File: src/rtl/register_pair_port_if.sv
// rtl/register_pair_port_if.sv - request/response and RAM port bundle for the register pair sequencer
interface register_pair_port_if #(
    parameter int LEVEL_BITS = 4,
    parameter int INDEX_BITS = 4
);
    localparam int AW = LEVEL_BITS + INDEX_BITS;

    logic                  req_valid;
    logic                  req_ready;
    logic                  req_write;
    logic                  req_word;
    logic [LEVEL_BITS-1:0] req_level;
    logic [INDEX_BITS-1:0] req_index;
    logic [15:0]           req_wdata;
    logic                  rsp_valid;
    logic [15:0]           rsp_rdata;
    logic [AW-1:0]         ram_address;
    logic                  ram_write_en;
    logic [7:0]            ram_data_in;
    logic [7:0]            ram_data_out;

    modport master (
        output req_valid, req_write, req_word, req_level, req_index, req_wdata, ram_data_out,
        input  req_ready, rsp_valid, rsp_rdata, ram_address, ram_write_en, ram_data_in
    );

    modport slave (
        input  req_valid, req_write, req_word, req_level, req_index, req_wdata, ram_data_out,
        output req_ready, rsp_valid, rsp_rdata, ram_address, ram_write_en, ram_data_in
    );
endinterface

File: src/rtl/register_pair_port.sv
// rtl/register_pair_port.sv - sequences byte/word register requests onto a 256x8 synchronous RAM
module register_pair_port #(
    parameter int LEVEL_BITS = 4,
    parameter int INDEX_BITS = 4
) (
    input  logic                 clock,
    input  logic                 reset,
    register_pair_port_if.slave  bus
);
    localparam int AW = LEVEL_BITS + INDEX_BITS;

    typedef enum logic [2:0] {IDLE, ISSUE0, ISSUE1, CAPTURE, RESP} state_t;

    state_t        state_q, state_d;
    logic          write_q, write_d;
    logic          word_q, word_d;
    logic [AW-1:0] base_q, base_d;
    logic [15:0]   wdata_q, wdata_d;
    logic [7:0]    hi_q, hi_d;
    logic [15:0]   rsp_q, rsp_d;
    logic [AW-1:0] last_addr_q;

    always_ff @(posedge clock or posedge reset) begin
        if (reset) begin
            state_q     <= IDLE;
            write_q     <= 1'b0;
            word_q      <= 1'b0;
            base_q      <= '0;
            wdata_q     <= 16'h0000;
            hi_q        <= 8'h00;
            rsp_q       <= 16'h0000;
            last_addr_q <= '0;
        end else begin
            state_q     <= state_d;
            write_q     <= write_d;
            word_q      <= word_d;
            base_q      <= base_d;
            wdata_q     <= wdata_d;
            hi_q        <= hi_d;
            rsp_q       <= rsp_d;
            last_addr_q <= bus.ram_address;
        end
    end

    always_comb begin
        state_d          = state_q;
        write_d          = write_q;
        word_d           = word_q;
        base_d           = base_q;
        wdata_d          = wdata_q;
        hi_d             = hi_q;
        rsp_d            = rsp_q;
        bus.req_ready    = 1'b0;
        bus.rsp_valid    = 1'b0;
        bus.ram_address  = last_addr_q;
        bus.ram_write_en = 1'b0;
        bus.ram_data_in  = 8'h00;

        case (state_q)
            IDLE: begin
                bus.req_ready = 1'b1;
                if (bus.req_valid) begin
                    write_d = bus.req_write;
                    word_d  = bus.req_word;
                    wdata_d = bus.req_wdata;
                    base_d  = bus.req_word ? {bus.req_level, bus.req_index[INDEX_BITS-1:1], 1'b0}
                                           : {bus.req_level, bus.req_index};
                    state_d = ISSUE0;
                end
            end
            ISSUE0: begin
                bus.ram_address  = base_q;
                bus.ram_data_in  = word_q ? wdata_q[15:8] : wdata_q[7:0];
                bus.ram_write_en = write_q;
                if (word_q)
                    state_d = ISSUE1;
                else
                    state_d = write_q ? RESP : CAPTURE;
            end
            ISSUE1: begin
                bus.ram_address  = {base_q[AW-1:1], 1'b1};
                bus.ram_data_in  = wdata_q[7:0];
                bus.ram_write_en = write_q;
                // RAM now returns the even (high) byte addressed in ISSUE0
                if (!write_q)
                    hi_d = bus.ram_data_out;
                state_d = write_q ? RESP : CAPTURE;
            end
            CAPTURE: begin
                // Result is committed here so it is already valid alongside the RESP strobe
                rsp_d   = {word_q ? hi_q : 8'h00, bus.ram_data_out};
                state_d = RESP;
            end
            RESP: begin
                bus.rsp_valid = 1'b1;
                state_d       = IDLE;
            end
            default: state_d = IDLE;
        endcase
    end

    assign bus.rsp_rdata = rsp_q;
endmodule

File: src/flat_wrapper.sv
// flat-port wrapper written by rule: the top's interface ports become plain ports
module register_pair_port_flat 
#(
    parameter int LEVEL_BITS = 4,
    parameter int INDEX_BITS = 4
)
  (clock, reset, bus_req_valid, bus_req_write, bus_req_word, bus_req_level, bus_req_index, bus_req_wdata, bus_ram_data_out, bus_req_ready, bus_rsp_valid, bus_rsp_rdata, bus_ram_address, bus_ram_write_en, bus_ram_data_in);
  register_pair_port_if #(.LEVEL_BITS(LEVEL_BITS), .INDEX_BITS(INDEX_BITS)) bus_i ();
  input  logic clock;
  input  logic reset;
  input wire logic [$bits(bus_i.req_valid)-1:0] bus_req_valid;
  input wire logic [$bits(bus_i.req_write)-1:0] bus_req_write;
  input wire logic [$bits(bus_i.req_word)-1:0] bus_req_word;
  input wire logic [$bits(bus_i.req_level)-1:0] bus_req_level;
  input wire logic [$bits(bus_i.req_index)-1:0] bus_req_index;
  input wire logic [$bits(bus_i.req_wdata)-1:0] bus_req_wdata;
  input wire logic [$bits(bus_i.ram_data_out)-1:0] bus_ram_data_out;
  output wire logic [$bits(bus_i.req_ready)-1:0] bus_req_ready;
  output wire logic [$bits(bus_i.rsp_valid)-1:0] bus_rsp_valid;
  output wire logic [$bits(bus_i.rsp_rdata)-1:0] bus_rsp_rdata;
  output wire logic [$bits(bus_i.ram_address)-1:0] bus_ram_address;
  output wire logic [$bits(bus_i.ram_write_en)-1:0] bus_ram_write_en;
  output wire logic [$bits(bus_i.ram_data_in)-1:0] bus_ram_data_in;
  assign bus_i.req_valid = bus_req_valid;
  assign bus_i.req_write = bus_req_write;
  assign bus_i.req_word = bus_req_word;
  assign bus_i.req_level = bus_req_level;
  assign bus_i.req_index = bus_req_index;
  assign bus_i.req_wdata = bus_req_wdata;
  assign bus_i.ram_data_out = bus_ram_data_out;
  assign bus_req_ready = bus_i.req_ready;
  assign bus_rsp_valid = bus_i.rsp_valid;
  assign bus_rsp_rdata = bus_i.rsp_rdata;
  assign bus_ram_address = bus_i.ram_address;
  assign bus_ram_write_en = bus_i.ram_write_en;
  assign bus_ram_data_in = bus_i.ram_data_in;
  register_pair_port #(.LEVEL_BITS(LEVEL_BITS), .INDEX_BITS(INDEX_BITS)) u_core (.clock(clock), .reset(reset), .bus(bus_i));
endmodule
File: config.mk
export PLATFORM = asap7
export DESIGN_NAME = register_pair_port_flat
export DESIGN_NICKNAME = d
export VERILOG_FILES = /design/src/rtl/register_pair_port_if.sv /design/src/rtl/register_pair_port.sv /design/src/flat_wrapper.sv
export SDC_FILE = /design/constraint.sdc
export NUM_CORES = 1
export LEC_CHECK = 0
export BUFFER_PORTS_ARGS = -buffer_cell BUFx2_ASAP7_75t_R
export CAP_MARGIN = 40
export CORE_MARGIN = 1.5
export CORE_UTILIZATION = 45
export CORNER = WC
export DETAILED_ROUTE_END_ITERATION = 8
export PLACE_DENSITY = 0.69
export SLEW_MARGIN = 20
export SYNTH_ARGS = -nofsm -noshare
export SYNTH_HDL_FRONTEND = slang
export SYNTH_SLANG_ARGS = --single-unit
export TNS_END_PERCENT = 10
File: constraint.sdc
# times in ps, capacitances in fF
create_clock -name clock -period 440 [get_ports clock]
set_clock_uncertainty 10 [all_clocks]
set_input_delay 66 -clock clock [delete_from_list [all_inputs] [get_ports clock]]
set_output_delay 66 -clock clock [all_outputs]
set_load 1 [all_outputs]
==> impl_metrics.env, run 1 <==
export IMPL_drt_m2_wl_um=327
export IMPL_crit_path_top_delay_cell="DFFASRHQNx1"
export IMPL_gr_usage_all_layers_pct=6.73
export IMPL_power_total_mw=0.696
export IMPL_drt_wl_total_um=851
export IMPL_ioPinCount=72
export IMPL_ys_flop_type="DFFASRHQNx1"
export IMPL_ys_types=23
export IMPL_synth_warnings=1
export IMPL_core_area_um2=90.3
export IMPL_endpoint_kind="primary output"
export IMPL_n_antenna_cell=0
export IMPL_path_max_fanout=8
export IMPL_post_route_drc_count=0
export IMPL_irDropWorstVdd_v=0.00507
export IMPL_hold_class="input port to flop"
export IMPL_tightestPinTransition_ps=158
export IMPL_seq_area_frac_synth_pct=55.8
export IMPL_critPathRequiredTime_ps=364
export IMPL_syn_to_final_growth_pct=35.7
export IMPL_cpPeakStageDelay_ps=100
export IMPL_slew_violations=0
export IMPL_period_share_pct=110
export IMPL_syn_avg_cell_area_um2=0.164
export IMPL_row_count=35
export IMPL_path_clk_slew_ps=50
export IMPL_p_per_area_nw_per_um2=12400
export IMPL_dr_pass1_iters=3
export IMPL_vias=3025
export IMPL_ant_nets=0
export IMPL_route_m4_wl_um=73
export IMPL_die_h_um=12.6
export IMPL_async_flop_share_pct=100
export IMPL_detailed_place_hpwl_um=594
export IMPL_synth_cells=253
export IMPL_gr_total_overflow=0
export IMPL_start_kind="flop"
export IMPL_start_util_pct=45.9
export IMPL_via_per_inst=5.90
export IMPL_crit_type="flop to primary output"
export IMPL_clock_path_buffers=2
export IMPL_setup_ws_ps=-43.0
export IMPL_rsz0062_at_grt="true"
export IMPL_grt_max_degree=53
export IMPL_cp_data_arrival_time_ps=407
export IMPL_cts_root_buf="BUFx2"
export IMPL_cap_viol_max_count=0
export IMPL_grt_pass1_wl_um=1400
export IMPL_cts_tree="built"
export IMPL_m3_length_um=402
export IMPL_cts_buffers_inserted=9
export IMPL_r2r_setup_slack_ps=14
export IMPL_relSlewSlack_pct=50.8
export IMPL_ys_ff_latch=61
export IMPL_hold_viol=0
export IMPL_cts_sinks=61
export IMPL_path_cells="BUFx6f > INVx3 > AND4x1 > NOR2x2 > OAI22x1 > BUFx3"
export IMPL_fin_nets=475
export IMPL_final_common_cell="BUFx2"
export IMPL_failed_checks="negative setup slack"
export IMPL_utilization_pct=62.2
export IMPL_grt_pass1_vias=2897
export IMPL_drive_above_1_share_pct=44.7
export IMPL_worstSkewPairLatency_ps=94
export IMPL_gp_congestion=0.518
export IMPL_synthesis_area_um2=41.4
export IMPL_fin_crit_ps=483
export IMPL_drt_iter0_markers=61
export IMPL_max_freq_mhz=2070
export IMPL_power_leakage_nw=537
export IMPL_setup_viol=17
export IMPL_die_w_um=12.6
export IMPL_final_cell_mix="111 x BUFx2, 61 x DFFASRHQNx1, 61 x TIEHIx1"
export IMPL_io_buffers=71
export IMPL_die_area_um2=159
export IMPL_cts_max_level=3
export IMPL_status="finished, violations left"
export IMPL_wire_per_inst_um=1.66
==> timing repair <==
item,4_1_cts,5_1_grt
gates resized for setup,25,3
pin swaps,16,3
endpoints found under the hold margin,75,0
gates cloned,1,0
setup buffers,12,0
hold buffers,36,0
endpoints found under the setup margin,18,20
==> synth_stat cells, drive strengths merged, types with 3 or more instances <==
cell type,number,share of area (%)
AND3,12,2.5
OA21,41,10
BUF,17,5.3
NAND2,36,7.6
OR4,3,0.74
DFFASRHQN,61,56
AO21,14,3.0
AND2,4,0.84
INV,23,2.6
OR3,9,1.9
OAI21,8,2.3
OAI22,8,2.8
AOI21,10,2.8
==> sequential cells by signal, summed over array words and instances, names as in the netlist <==
| name | flops |
|---|---|
| u_core.hi_q | 8 |
| u_core.write_q | 1 |
| u_core.state_q | 3 |
| u_core.last_addr_q | 8 |
| u_core.wdata_q | 16 |
| u_core.bus.rsp_rdata | 16 |
| u_core.word_q | 1 |
| u_core.base_q | 8 |
==> through the flow <==
| step | area [um^2] | hold slack (ps) | std cells | setup WS [ps] | TNS [ps] |
|---|---|---|---|---|---|
| CTS | 56.1 | 10.5 | 513 | -41.0 | -652 |
| detailed placement | 50.1 | 71.3 | 448 | 10.6 | 0 |
| global placement | 50.1 | 71.1 | 448 | 19.2 | 0 |
| global route | 56.2 | 4.48 | 513 | -58.5 | -931 |
| floorplan | 44.0 | 63.4 | 313 | 78.0 | 0 |
| finish | 56.2 | 12.1 | 513 | -43.0 | -638 |
==> metal layers <==
metal,up-vias,global-route usage [%],part of all wire (%)
M3,169,12.2,47
M4,60,2.38,8.6
M1,1152,-,-
M7,-,0,0
M6,0,0,0
M5,0,3.33,5.5
M2,1644,15.5,38
==> kinds of logic after synthesis <==
logic type	Yosys count	synth area share [%]
simple gates	68	14.5
compound gates	82	21.3
flops	61	55.8
xor+xnor	1	0.387
other cells	1	0.106
buf+inv	40	7.85
==> critical path: cells and delay by family, from the launching register on <==
family / cells / cell delay, ps
simple gates: 2 / 98
compound gates: 1 / 27
flops: 1 / 100
buf+inv: 3 / 86
==> worst paths after layout <==
path / end / start / cells past startpoint
max: bus_ram_data_in[0] / u_core.state_q[0] / 6
min: u_core.base_q[5] / bus_req_level[1] / 3
max reg2reg: u_core.base_q[0] / u_core.state_q[0] / 8
min reg2reg: u_core.last_addr_q[1] / u_core.last_addr_q[1] / 1
max in group asynchronous: u_core.base_q[0] / reset / 4
min in group asynchronous: u_core.bus.rsp_rdata[6] / reset / 3
==> cell type report <==
| class | instances | area, um^2 |
|---|---|---|
| Clock buffer | 14 | 1.56 |
| Clock inverter | 2 | 0.146 |
| Fill cell | 494 | 34.1 |
| Inverter | 23 | 1.09 |
| Multi-Input combinational cell | 152 | 15.3 |
| Sequential cell | 61 | 23.1 |
| Tap cell | 70 | 2.04 |
| Tie cell | 61 | 2.67 |
| Timing Repair Buffer | 130 | 10.3 |
==> power by group <==
part / internal [mW] / switching (mW)
clock: 0.0487 / 0.0451
combinational: 0.184 / 0.147
sequential: 0.225 / 0.0450
(Power assumes the default switching activity.)
==> inputs of run 2 (changes only) <==
--- a/config.mk
+++ b/config.mk
@@ -5,13 +5,12 @@
 export SDC_FILE = /design/constraint.sdc
 export NUM_CORES = 1
 export LEC_CHECK = 0
-export BUFFER_PORTS_ARGS = -buffer_cell BUFx2_ASAP7_75t_R
 export CAP_MARGIN = 40
 export CORE_MARGIN = 1.5
 export CORE_UTILIZATION = 45
 export CORNER = WC
 export DETAILED_ROUTE_END_ITERATION = 8
-export PLACE_DENSITY = 0.69
+export DONT_BUFFER_PORTS = 1
 export SLEW_MARGIN = 20
 export SYNTH_ARGS = -nofsm -noshare
 export SYNTH_HDL_FRONTEND = slang
==> constraint.sdc (replaced) <==
# times in ps, capacitances in fF
create_clock -name clock -period 580 [get_ports clock]
set_clock_uncertainty 10 [all_clocks]
set_input_delay 87 -clock clock [delete_from_list [all_inputs] [get_ports clock]]
set_output_delay 87 -clock clock [all_outputs]
set_load 1 [all_outputs]
==> impl_metrics.env, run 2 (same netlist as run 1, synthesis figures left out) <==
export IMPL_status="complete, no violations"
export IMPL_holdWs_ps=8.83
export IMPL_ant_nets=0
export IMPL_place_area_um2=44.2
export IMPL_crit_buf_inv=1
export IMPL_core_area_um2=90.3
export IMPL_slew_violations=0
export IMPL_die_area_um2=159
export IMPL_cts_sinks=61
export IMPL_dp_cells=370
export IMPL_final_cell_mix="65 x BUFx2, 61 x DFFASRHQNx1, 61 x TIEHIx1"
export IMPL_drive_above_1_share_pct=33.2
export IMPL_endpoint_kind="primary output"
export IMPL_cp_data_arrival_time_ps=455
export IMPL_hold_class="input port to flop"
export IMPL_m3_length_um=368
export IMPL_grt_max_degree=52
export IMPL_path_max_fanout=10
export IMPL_fin_crit_ps=552
export IMPL_gr_usage_all_layers_pct=6.17
export IMPL_irDropWorstVdd_v=0.00232
export IMPL_fin_nets=403
export IMPL_crit_type="flop to primary output"
export IMPL_cts_buffers_inserted=9
export IMPL_drt_wl_total_um=820
export IMPL_crit_family="flip-flops"
export IMPL_grt_pass1_wl_um=1270
export IMPL_start_util_pct=45.9
export IMPL_cp_startpoint="u_core.state_q[0]"
export IMPL_tightestPinTransition_ps=211
export IMPL_detailed_place_hpwl_um=566
export IMPL_n_antenna_cell=0
export IMPL_rsz0062_at_grt="false"
export IMPL_setup_viol=0
export IMPL_cap_viol_max_count=0
export IMPL_dr_pass1_iters=4
export IMPL_via_per_inst=6.20
export IMPL_period_share_pct=95.1
export IMPL_cpPeakStageDelay_ps=150
export IMPL_cts_tree="built"
export IMPL_critPathRequiredTime_ps=483
export IMPL_cts_max_level=3
export IMPL_relSlewSlack_pct=34.1
export IMPL_ioPinCount=72
export IMPL_finalNonFillerCells=440
export IMPL_hp_start="bus_req_index[3]"
export IMPL_path_clk_slew_ps=50
export IMPL_drt_m2_wl_um=332
export IMPL_cts_root_buf="BUFx2"
export IMPL_die_w_um=12.6
export IMPL_path_cells="INVx3 > AND4x1 > NOR2x1 > OAI22x1"
export IMPL_gp_congestion=0.523
export IMPL_final_common_cell="BUFx2"
export IMPL_io_buffers=0
export IMPL_wire_per_inst_um=1.86
export IMPL_post_route_drc_count=0
export IMPL_tns_ps=0
export IMPL_start_kind="flop"
export IMPL_hold_viol=0
export IMPL_stdcell_area_um2=50.1
export IMPL_row_count=35
export IMPL_drt_iter0_markers=49
export IMPL_die_h_um=12.6
export IMPL_vias=2730
export IMPL_crit_path_top_delay_cell="DFFASRHQNx1"
export IMPL_clock_path_buffers=2
export IMPL_p_per_area_nw_per_um2=9120
export IMPL_worstSkewPairLatency_ps=93
export IMPL_max_freq_mhz=1810
export IMPL_route_m4_wl_um=72
export IMPL_power_leakage_nw=432
export IMPL_gr_total_overflow=0
export IMPL_r2r_start="u_core.state_q[0]"
export IMPL_grt_pass1_vias=2538
export IMPL_syn_to_final_growth_pct=21.0
export IMPL_power_total_mw=0.457
-- run 2: cell types whose count changed in the layout (fill, tap and decap cells not counted), moves of 2 or more --
cell	delta
BUFx10	+2
BUFx2	-46
BUFx3	-20
BUFx8	-5
BUFx12f	+2
BUFx6f	-5
-- run 2: stage by stage --
stage | setup slack [ps] | utilization (%)
after floorplan | 197 | -
after global placement | 123 | 49.0
after detailed placement | 116 | 49.0
after CTS | 7.87 | 53.5
after global routing | 7.39 | 55.5
final | 28.2 | 55.5
-- run 2: power by group --
| group | leakage [nW] | total, mW | internal [mW] | switching (mW) |
|---|---|---|---|---|
| Clock | 24.6 | 0.0657 | 0.0316 | 0.0341 |
| Combinational | 251 | 0.182 | 0.0905 | 0.0916 |
| Sequential | 157 | 0.209 | 0.171 | 0.0384 |
| Total | 432 | 0.457 | 0.293 | 0.164 |
-- run 2: worst paths after layout --
path	to	slack, ps	cells past startpoint
worst max register to register	u_core.bus.rsp_rdata[4]	115	3
max in group asynchronous	u_core.base_q[1]	393	6
worst max-delay path	bus_ram_data_in[6]	28	4
worst min register to register	u_core.bus.rsp_rdata[12]	70	1
worst min-delay path	u_core.base_q[3]	9	2
min in group asynchronous	u_core.hi_q[0]	36	4
-- run 2: final cells by class --
class	count	area, um^2
clock buffer	13	1.34
clock inverter	2	0.160
timing repair buffer	59	4.71
inverter	23	1.09
tie	61	2.67
sequential	61	23.1
fill	503	40.2
multi-input combinational	151	15.0
tap	70	2.04
-- run 2: what timing repair did --
item / in CTS / in global routing
hold buffers: 35 / 17
endpoints found under the setup margin: 0 / 8
setup buffers: 0 / 1
resized for setup: 0 / 0
hold endpoints to repair: 42 / 27
-- run 2: per-layer routing --
metal / up-vias / share of wire, % / global-route usage [%]
M7: - / 0 / 0
M6: 0 / 0 / 0
M5: 2 / 5.6 / 3.03
M4: 57 / 8.8 / 2.70
M3: 164 / 45 / 10.8
M2: 1500 / 40 / 14.2
M1: 1007 / - / -
==> inputs of run 3 (changes only) <==
--- a/config.mk
+++ b/config.mk
@@ -9,8 +9,10 @@
 export CORE_MARGIN = 1.5
 export CORE_UTILIZATION = 45
 export CORNER = WC
+export CTS_BUF_LIST = BUFx16f_ASAP7_75t_R
 export DETAILED_ROUTE_END_ITERATION = 8
 export DONT_BUFFER_PORTS = 1
+export HOLD_SLACK_MARGIN = 3.0
 export SLEW_MARGIN = 20
 export SYNTH_ARGS = -nofsm -noshare
 export SYNTH_HDL_FRONTEND = slang
==> impl_metrics.env, run 3 (same netlist as run 1, synthesis figures left out) <==
export IMPL_multi_input_area_um2=15.0
export IMPL_core_area_um2=90.3
export IMPL_max_freq_mhz=1870
export IMPL_pre_cts_slack_ps=116
export IMPL_setup_viol=0
export IMPL_path_max_fanout=11
export IMPL_critPathRequiredTime_ps=483
export IMPL_cp_data_arrival_time_ps=437
export IMPL_endpoint_kind="primary output"
export IMPL_crit_buf_inv=1
export IMPL_tightestPinTransition_ps=244
export IMPL_die_h_um=12.6
export IMPL_p_per_area_nw_per_um2=10800
export IMPL_setup_ws_ps=45.6
export IMPL_power_leakage_nw=414
export IMPL_irDropWorstVdd_v=0.00290
export IMPL_status="complete, no violations"
export IMPL_drt_wl_total_um=776
export IMPL_p_switching_mw=0.171
export IMPL_drive_above_1_share_pct=21.3
export IMPL_ant_nets=0
export IMPL_ioPinCount=72
export IMPL_dp_cells=370
export IMPL_cpPeakStageDelay_ps=134
export IMPL_row_count=35
export IMPL_vias=2512
export IMPL_finalNonFillerCells=385
export IMPL_cts_hold_buffers=0
export IMPL_io_buffers=0
export IMPL_cts_setup_buffers=0
export IMPL_path_clk_slew_ps=13
export IMPL_fin_crit_ps=534
export IMPL_rsz0062_at_grt="false"
export IMPL_gr_total_overflow=0
export IMPL_cts_max_level=3
export IMPL_crit_family="flip-flops"
export IMPL_period_share_pct=92.1
export IMPL_hold_class="input port to flop"
export IMPL_grt_pass1_vias=2315
export IMPL_power_frac_seq_pct=41.2
export IMPL_tns_ps=0
export IMPL_die_area_um2=159
export IMPL_start_util_pct=45.9
export IMPL_cts_resized=0
export IMPL_slew_violations=0
export IMPL_cts_sinks=61
export IMPL_final_cell_mix="61 x DFFASRHQNx1, 61 x TIEHIx1, 41 x OA21x2"
export IMPL_crit_path_top_delay_cell="DFFASRHQNx1"
export IMPL_clock_path_buffers=2
export IMPL_internal_power_mw=0.343
export IMPL_syn_to_final_growth_pct=14.7
export IMPL_die_w_um=12.6
export IMPL_regArea_um2=23.1
export IMPL_start_kind="flop"
export IMPL_fin_nets=348
export IMPL_drt_iter0_markers=62
export IMPL_dr_pass1_iters=3
export IMPL_gp_congestion=0.523
export IMPL_gr_usage_all_layers_pct=6.02
export IMPL_grt_max_degree=52
export IMPL_cts_buffers_inserted=9
export IMPL_hold_viol=0
export IMPL_cap_viol_max_count=0
export IMPL_worstSkewPairLatency_ps=65
export IMPL_power_frac_comb_pct=33.8
export IMPL_wire_per_inst_um=2.02
export IMPL_relSlewSlack_pct=23.7
export IMPL_cts_tree="built"
export IMPL_detailed_place_hpwl_um=566
export IMPL_switching_share_pct=33.2
export IMPL_fillers=482
export IMPL_cts_root_buf="BUFx16f"
export IMPL_path_cells="INVx1 > AND3x1 > NOR2x1 > OAI22x1"
export IMPL_n_antenna_cell=0
export IMPL_clockPowerShare_pct=25.1
export IMPL_grt_pass1_wl_um=1230
export IMPL_post_route_drc_count=0
export IMPL_crit_type="flop to primary output"
export IMPL_via_per_inst=6.52
[run 3: per-layer routing]
metal | up-vias | wire length, um | track usage, % | part of all wire, %
M7 | - | 0 | 0 | 0
M6 | 0 | 0 | 0 | 0
M5 | 0 | 51 | 3.06 | 6.6
M4 | 46 | 83 | 3.56 | 11
M3 | 148 | 326 | 9.79 | 42
M2 | 1421 | 314 | 13.8 | 40
M1 | 897 | - | - | -
[run 3: final timing paths]
kind | startpoint | to | slack, ps | depth (start not counted)
max | u_core.state_q[1] | bus_ram_data_in[2] | 46 | 4
min | bus_req_index[0] | u_core.base_q[0] | 21 | 2
max reg2reg | u_core.state_q[1] | u_core.wdata_q[8] | 114 | 5
min reg2reg | u_core.bus.rsp_rdata[12] | u_core.bus.rsp_rdata[12] | 72 | 1
max in group asynchronous | reset | u_core.last_addr_q[1] | 359 | 2
min in group asynchronous | reset | u_core.bus.rsp_rdata[2] | 36 | 1
[run 3: cell type report]
| type | count | area share [%] |
|---|---|---|
| clock buffers | 9 | 6.08 |
| clock inverters | 6 | 0.798 |
| inverters | 23 | 2.30 |
| multi-input cells | 151 | 31.6 |
| flip-flops and latches | 61 | 48.7 |
| well taps | 70 | 4.30 |
| tie cells | 61 | 5.62 |
| repair buffers | 4 | 0.645 |
[run 3: power by group through the flow]
stage	logic, mW	registers (mW)	clock network, mW
floorplan	0.180	0.203	0
global placement	0.175	0.213	0
detailed placement	0.176	0.213	0
CTS	0.177	0.212	0.130
global route	0.186	0.215	0.134
finish	0.174	0.212	0.129
[run 3: stage by stage]
| step | instance area [um^2] | total power, mW | hold slack, ps | utilization (%) |
|---|---|---|---|---|
| 6_report | 47.5 | 0.514 | 20.8 | 52.6 |
| 5_1_grt | 47.5 | 0.535 | 20.6 | 52.6 |
| 4_1_cts | 47.5 | 0.519 | 19.8 | 52.6 |
| 3_5_place_dp | 44.2 | 0.389 | 72.9 | 49.0 |
| 3_3_place_gp | 44.2 | 0.388 | 72.4 | 49.0 |
| 2_1_floorplan | 44.0 | 0.383 | 69.1 | - |
